--- src/rtl/fir_seq_mac.sv ---
// Sequential FIR filter: one shared multiplier walks the taps, one product per cycle.
// Results leave through a valid/ready handshake, with optional output saturation and a sticky overflow flag.
module fir_seq_mac #(
    parameter int NB_IN   = 32,
    parameter int NB_COEF = 16,
    parameter int NTAPS   = 4,
    parameter int NB_OUT  = 64,
    parameter int SAT     = 0
) (
    input  logic                        clk,
    input  logic                        rst,
    input  logic signed [NB_IN-1:0]     x,
    input  logic                        in_valid,
    output logic                        in_ready,
    output logic signed [NB_OUT-1:0]    y,
    output logic                        out_valid,
    input  logic                        out_ready,
    input  logic                        coef_we,
    input  logic [$clog2(NTAPS)-1:0]    coef_addr,
    input  logic signed [NB_COEF-1:0]   coef_data,
    input  logic                        clr_hist,
    output logic                        ovf
);

    localparam int AW    = $clog2(NTAPS);
    localparam int CW    = $clog2(NTAPS + 1);
    localparam int PW    = NB_IN + NB_COEF;
    localparam int ACC_W = PW + $clog2(NTAPS);
    localparam int XW    = (ACC_W > NB_OUT) ? ACC_W : NB_OUT;

    localparam logic signed [NB_OUT-1:0] Y_MAX = {1'b0, {(NB_OUT-1){1'b1}}};
    localparam logic signed [NB_OUT-1:0] Y_MIN = {1'b1, {(NB_OUT-1){1'b0}}};

    typedef enum logic [1:0] {IDLE, MAC, OUT} state_t;

    state_t                     state;
    state_t                     state_nxt;
    logic signed [NB_COEF-1:0]  h [NTAPS];
    logic signed [NB_IN-1:0]    d [NTAPS];
    logic [CW-1:0]              cnt;
    logic [AW-1:0]              tap;
    logic signed [PW-1:0]       prod_p0;
    logic signed [ACC_W-1:0]    acc_p1;
    logic                       accept;
    logic                       mac_done;
    logic                       coef_ok;

    // True when the accumulator does not survive the round trip through NB_OUT bits.
    function automatic logic out_ovf(input logic signed [ACC_W-1:0] a);
        logic signed [XW-1:0]     wide;
        logic signed [NB_OUT-1:0] low;
        wide = XW'(a);
        low  = NB_OUT'(wide);
        return XW'(low) != wide;
    endfunction

    function automatic logic signed [NB_OUT-1:0] out_fit(input logic signed [ACC_W-1:0] a);
        logic signed [XW-1:0] wide;
        wide = XW'(a);
        if (SAT != 0 && out_ovf(a))
            return wide[XW-1] ? Y_MIN : Y_MAX;
        return NB_OUT'(wide);
    endfunction

    assign accept   = in_valid && (state == IDLE);
    assign mac_done = (cnt == CW'(NTAPS));
    assign coef_ok  = int'(coef_addr) < NTAPS;
    assign tap      = cnt[AW-1:0];
    assign prod_p0  = PW'(h[tap]) * PW'(d[tap]);

    always_ff @(posedge clk) begin
        if (rst)
            state <= IDLE;
        else
            state <= state_nxt;
    end

    always_comb begin
        state_nxt = state;
        in_ready  = 1'b0;
        out_valid = 1'b0;
        case (state)
            IDLE: begin
                in_ready = 1'b1;
                if (in_valid)
                    state_nxt = MAC;
            end
            MAC: begin
                if (mac_done)
                    state_nxt = OUT;
            end
            OUT: begin
                out_valid = 1'b1;
                if (out_ready)
                    state_nxt = IDLE;
            end
            default: state_nxt = IDLE;
        endcase
    end

    always_ff @(posedge clk) begin
        if (rst) begin
            for (int k = 0; k < NTAPS; k++) begin
                d[k] <= '0;
                h[k] <= '0;
            end
            h[0]   <= NB_COEF'(1);
            acc_p1 <= '0;
            cnt    <= '0;
            y      <= '0;
            ovf    <= 1'b0;
        end else begin
            // Coefficient write lands on the accept edge, so the new sample already sees it.
            if (state == IDLE) begin
                if (coef_we && coef_ok)
                    h[coef_addr] <= coef_data;
                if (accept) begin
                    d[0] <= x;
                    for (int k = 1; k < NTAPS; k++)
                        d[k] <= clr_hist ? '0 : d[k-1];
                    acc_p1 <= '0;
                    cnt    <= '0;
                end else if (clr_hist) begin
                    for (int k = 0; k < NTAPS; k++)
                        d[k] <= '0;
                end
            end
            // MAC stage: one tap per cycle, then one extra cycle to format the result.
            if (state == MAC) begin
                if (!mac_done) begin
                    acc_p1 <= acc_p1 + ACC_W'(prod_p0);
                    cnt    <= cnt + CW'(1);
                end else begin
                    y   <= out_fit(acc_p1);
                    ovf <= ovf | out_ovf(acc_p1);
                end
            end
        end
    end

endmodule

--- config.mk ---
export PLATFORM = ihp-sg13g2
export DESIGN_NAME = fir_seq_mac
export DESIGN_NICKNAME = d
export VERILOG_FILES = /design/src/rtl/fir_seq_mac.sv
export SDC_FILE = /design/constraint.sdc
export NUM_CORES = 2
export LEC_CHECK = 0
export ABC_CLOCK_PERIOD_IN_PS = 9400
export BUFFER_PORTS_ARGS = -buffer_cell sg13g2_buf_2
export CAP_MARGIN = 15
export CELL_PAD_IN_SITES_DETAIL_PLACEMENT = 0
export CELL_PAD_IN_SITES_GLOBAL_PLACEMENT = 1
export CORE_ASPECT_RATIO = 1.5
export CORE_MARGIN = 20
export CORE_UTILIZATION = 30
export DETAILED_ROUTE_END_ITERATION = 10
export PLACE_DENSITY = 0.5
export SLEW_MARGIN = 10
export SYNTH_ARGS = -nofsm -noshare
export SYNTH_HDL_FRONTEND = slang
export SYNTH_SLANG_ARGS = --single-unit
--- constraint.sdc ---
create_clock -name clk -period 9.4 [get_ports clk]
set_input_delay 1.88 -clock clk [delete_from_list [all_inputs] [get_ports clk]]
set_output_delay 1.88 -clock clk [all_outputs]
set_load 0.005 [all_outputs]
# Word level (Yosys, flattened, before mapping)
# Memory sizes are Yosys's and may differ from the RTL's. A register that Yosys moved wholly into a read port is not among the register bits.
# Cells that the tools add are included.
# Widths: inputs -> output; s select.
# word_totals
regBits,105
ramBits,192
inputBits,56
wordCells,75
memories,2
# op_classes
n_addsub,2
multipliers,1
n_eq_ne,6
muxes,46
bitwise_logic,9
reduce_logical,5
# mem_list
memory,words,word_bits,read_ports,rd_clocked_by_memory_dff,wr,line_no,text
d,4,32,4,1,4,39,logic signed [NB_IN-1:0] d [NTAPS];
h,4,16,1,1,4,38,logic signed [NB_COEF-1:0] h [NTAPS];
# op_table
cell,n
$mux 32,11
$mux 50,4
$add 50x48->50,1
$mul 16x32->48,1
$mux 16,2
$mux 1,18
$reduce_or 16->1,1
$mux 2,6
$mux 3,4
$or 1x1->1,9
$ne 2x2->1 const B,3
$pmux 2 s3,1
$add 3x1->3 const B,1
$eq 3x3->1 const B,1
$reduce_and 3->1,1
$eq 2x1->1 const B,1
$eq 2x2->1 const B,1
$logic_not 2->1,1
$reduce_and 2->1,1
$logic_and 1x1->1,1

# Logic depth before layout (Yosys ltp)
# logic_depth
depth_word,8
ltp_mapped,46

# Worst setup path before layout
# Ideal clock, no wire load.
# synth_timing
path_kind,reg-to-reg
start,reg cnt[1]
end,reg acc_p1[49]
setup_ns,0.128
t_arrival_ns,4.839
required_time_ns,9.272
setup_slack_ns,4.433
path_stages_with_launch,43
n_path_buf,13
synth_period_minus_slack_ns,4.967
path_cell_list,dfrbpq_1 buf_16 buf_16 mux4_1 buf_4 buf_8 buf_8 buf_8 buf_8 buf_2 buf_2 mux2_1 a221oi_1 xor2_1 buf_1 xor2_1 xnor2_1 o21ai_1 [7 not listed] or2_1 a22oi_1 nor2_1 or4_1 a221oi_1 o21ai_1 a22oi_1 o21ai_1 a22oi_1 o21ai_1 a22oi_1 o21ai_1 and2_1 buf_8 nor3_2 o21ai_1 xnor2_1 o21ai_1
# synth_rtl
item,line_no,text
from (decl),40,logic [CW-1:0] cnt;
from (signal assigned),132,cnt <= cnt + CW'(1);
to (signal assigned),131,acc_p1 <= acc_p1 + ACC_W'(prod_p0);
to (decl),43,logic signed [ACC_W-1:0] acc_p1;

==> impl_metrics.csv <==
group,metric,value,unit
outcome,status,"finished, final reports clean",
layout,nFillCells,17500,
placement,place.gp.congestion,0.480,
route,wl_per_cell,29.6,µm
pwr,power_density,47.2,mW/mm²
min_path,worstHoldEndpoint,"y[33]$_SDFFE_PP0P_",
clocking,cts_buffers,47,
sta,skew,32.8,ps
layout,area_growth,2.14,%
layout,n_antenna_cell,0,
synth,ys_seq_area_share,19.2,%
route,final_antenna_net_count,0,
pwr,irDropWorstVdd,3250,µV
min_path,holdPathStages,2,
synth,ys_types,40,
clocking,cts_tree,"done",
layout,layout.nets,6573,
clocking,cts_root_buf,"buf_16",
route,drtIter0Drc,1865,
clocking,clk_path_buf_depth,3,
route,drt-total-wl,193000,µm
min_path,holdCritPathClass,"reg -> reg",
sta,drv_fanout,0,
clocking,ctsHoldBuffers,0,
synth,syn_inst,6327,
floorplanning,rows,162,
run,drv_cap,0,
worst_setup_path,slowest_stage,"xnor2_1",
layout,layout_commonest_cell,"nand2_1",
clocking,cts_resized,0,
sta,period_share,83.8,%
synth,ys_ff_latch,297,
sta,tightest_slew,1140,ps
clocking,clkSinkCount,297,
clocking,path_clk_slew,30,ps
floorplanning,die_h,656,µm
pwr,finalPower,3660,µW
sta,fin_tns_setup,0,ps
worst_setup_path,cp-start-kind,"flop",
floorplanning,initial_core_util,30.2,%
grt,gr-total-overflow,0,
floorplanning,num_io_pins,123,
worst_setup_path,crit_fanout,8,
synth,syn_area_per_cell,12.0,µm²
synth,netlist_top_cells_area,"dfrbpq_1 (19%), xnor2_1 (16%), nand2_1 (11%), o21ai_1 (7.1%), a21oi_1 (5.4%)",
sta,fmax,0.127,GHz
grt,grt_pass1_vias,39300,
synth,ys_warn_count,1,
layout,utilization,30.9,%
worst_setup_path,timing.rr.start,"cnt[1]$_SDFF_PP0_",
worst_setup_path,worstSetupPathType,"reg -> reg",
clocking,htree_levels,3,
route,drc,0,
sta,max_slew_margin,54.6,%
floorplanning,die_width,451,µm
synth,yosysTopAreaCell,"dfrbpq_1",
worst_setup_path,rrSetupSlack,1520,ps
sta,rsz0062_at_grt,"false",
floorplanning,die-area,0.296,mm²
worst_setup_path,critPathArrivalTime,8070,ps
clocking,cts_setup_buffers,0,
sta,period_needed,7880,ps
grt,antenna_found_initial,1,
synth,netlist.area_leader.share,19.2,%
worst_setup_path,slowest_delay,460,ps
route,drt_pass1_iterations,5,
pwr,p_leak,11.0,µW
worst_setup_path,worstSetupEndpointType,"flop",
layout,drive_gt1_share,3.18,%
route,vias,40400,
worst_setup_path,crit_top_cell,"o21ai_1",
placement,dp_hpwl,162000,µm
grt,grt_max_degree,9,
worst_setup_path,ff2ff_path_depth,40,
sta,drv_slew,0,
placement,port-buffer-count,121,
synth,syn-cell-area,0.0760,mm²
worst_setup_path,r2r_end,"acc_p1[47]$_SDFF_PP0_",
clocking,clk_latency,330,ps
worst_setup_path,required,9590,ps
route,vias_per_cell,6.19,
floorplanning,core-area,0.251,mm²
grt,grt_use_total,8.23,%
sta,finalSetupViolCount,0,
grt,grt_pass1_wl,285000,µm
sta,hold_viol_final,0,
floorplanning,nWellTaps,0,
min_path,min_from,"y[33]$_SDFFE_PP0P_",
layout,final_cell_mix,"nand2_1 (1189), xnor2_1 (861), o21ai_1 (595), a21oi_1 (456), nor2_1 (439)",
cells by family (layout without fill, tap and decap cells):
kind of cell,count (synthesis),count (layout),share of synthesized area [%]
compound gates,1469,1469,19.1
xor+xnor,1084,1084,20.7
flops,297,297,19.2
buf+inv,885,781,10.5
mux,105,105,3.80
simple gates,2485,2485,26.7
other cells,2,298,0.0191
registers in the layout, summed over array words and instances, names as in the netlist:
signal,cells
acc_p1,50
cnt,3
d,128
h,64
state,2
y,50
per-stage QoR:
step	hold WS, ps	setup WS, ps	cells	area [µm²]
final	294	1520	6519	77600
after global routing	310	633	6519	77600
after CTS	287	1330	6519	77600
after detailed placement	290	1360	6468	75300
after global placement	287	1430	6468	75300
after floorplan	277	4430	6623	78100
metal layers:
layer,global-route usage (%),vias to the layer above,wire [µm]
Metal1,-,21200,-
Metal2,21.4,18600,110000
Metal3,12.2,614,77600
Metal4,0.147,2,4960
Metal5,0,-,4
cells in the mapped netlist:
library cell	instances
a22oi_1	226
a21oi_2	7
or2_1	113
tielo	1
buf_4	55
nor3_1	69
xnor2_1	861
buf_16	7
mux2_1	56
buf_1	464
and4_1	13
or3_1	41
inv_1	204
and3_1	26
tiehi	1
dfrbpq_1	297
nor2b_2	2
nor3_2	3
and3_2	1
nor4_1	9
nor2b_1	93
a221oi_1	52
and2_1	130
buf_8	66
nor2_2	3
nand2_2	13
nand2b_1	111
or4_1	7
nor2_1	439
a21oi_1	456
nor4_2	1
nand3b_1	13
nand2_1	1189
xor2_1	223
a21o_1	133
mux4_1	49
buf_2	89
nand3_1	98
nand4_1	111
o21ai_1	595
worst max-delay path by stage:
stage	startpoint	endpoint	slack, ps	cells after the start
4_1_cts	cnt[1]$_SDFF_PP0_	acc_p1[47]$_SDFF_PP0_	1330	37
2_1_floorplan	cnt[1]$_SDFF_PP0_	acc_p1[49]$_SDFF_PP0_	4430	42
3_3_place_gp	cnt[1]$_SDFF_PP0_	acc_p1[47]$_SDFF_PP0_	1430	37
5_1_grt	cnt[1]$_SDFF_PP0_	acc_p1[49]$_SDFF_PP0_	630	38
3_5_place_dp	cnt[1]$_SDFF_PP0_	acc_p1[47]$_SDFF_PP0_	1360	37
6_report	cnt[1]$_SDFF_PP0_	acc_p1[47]$_SDFF_PP0_	1520	40
where the power goes:
part / internal (µW) / switching (µW)
sequential: 1750 / 22.9
clock: 774 / 446
combinational: 237 / 426
total: 2760 / 894
area by class of cell:
class                   instances  area (µm²)  share of cell area (%)
inverters                     204        1110                    1.43
flip-flops and latches        297       14500                    18.8
clock buffers                  50        2270                    2.92
tie cells                     298        2160                    2.79
multi-input cells            5143       53400                    68.9
repair buffers                526        4050                    5.22
clock inverters                 1        5.44                 0.00702
critical path, delay by kind of cell (launching register included):
family | cells | cell delay, ps
compound gates | 16 | 2790
xor+xnor | 3 | 730
buf+inv | 6 | 1440
flops | 1 | 300
mux | 2 | 610
simple gates | 13 | 1880
No activity file was read; power rests on OpenSTA's default activity.
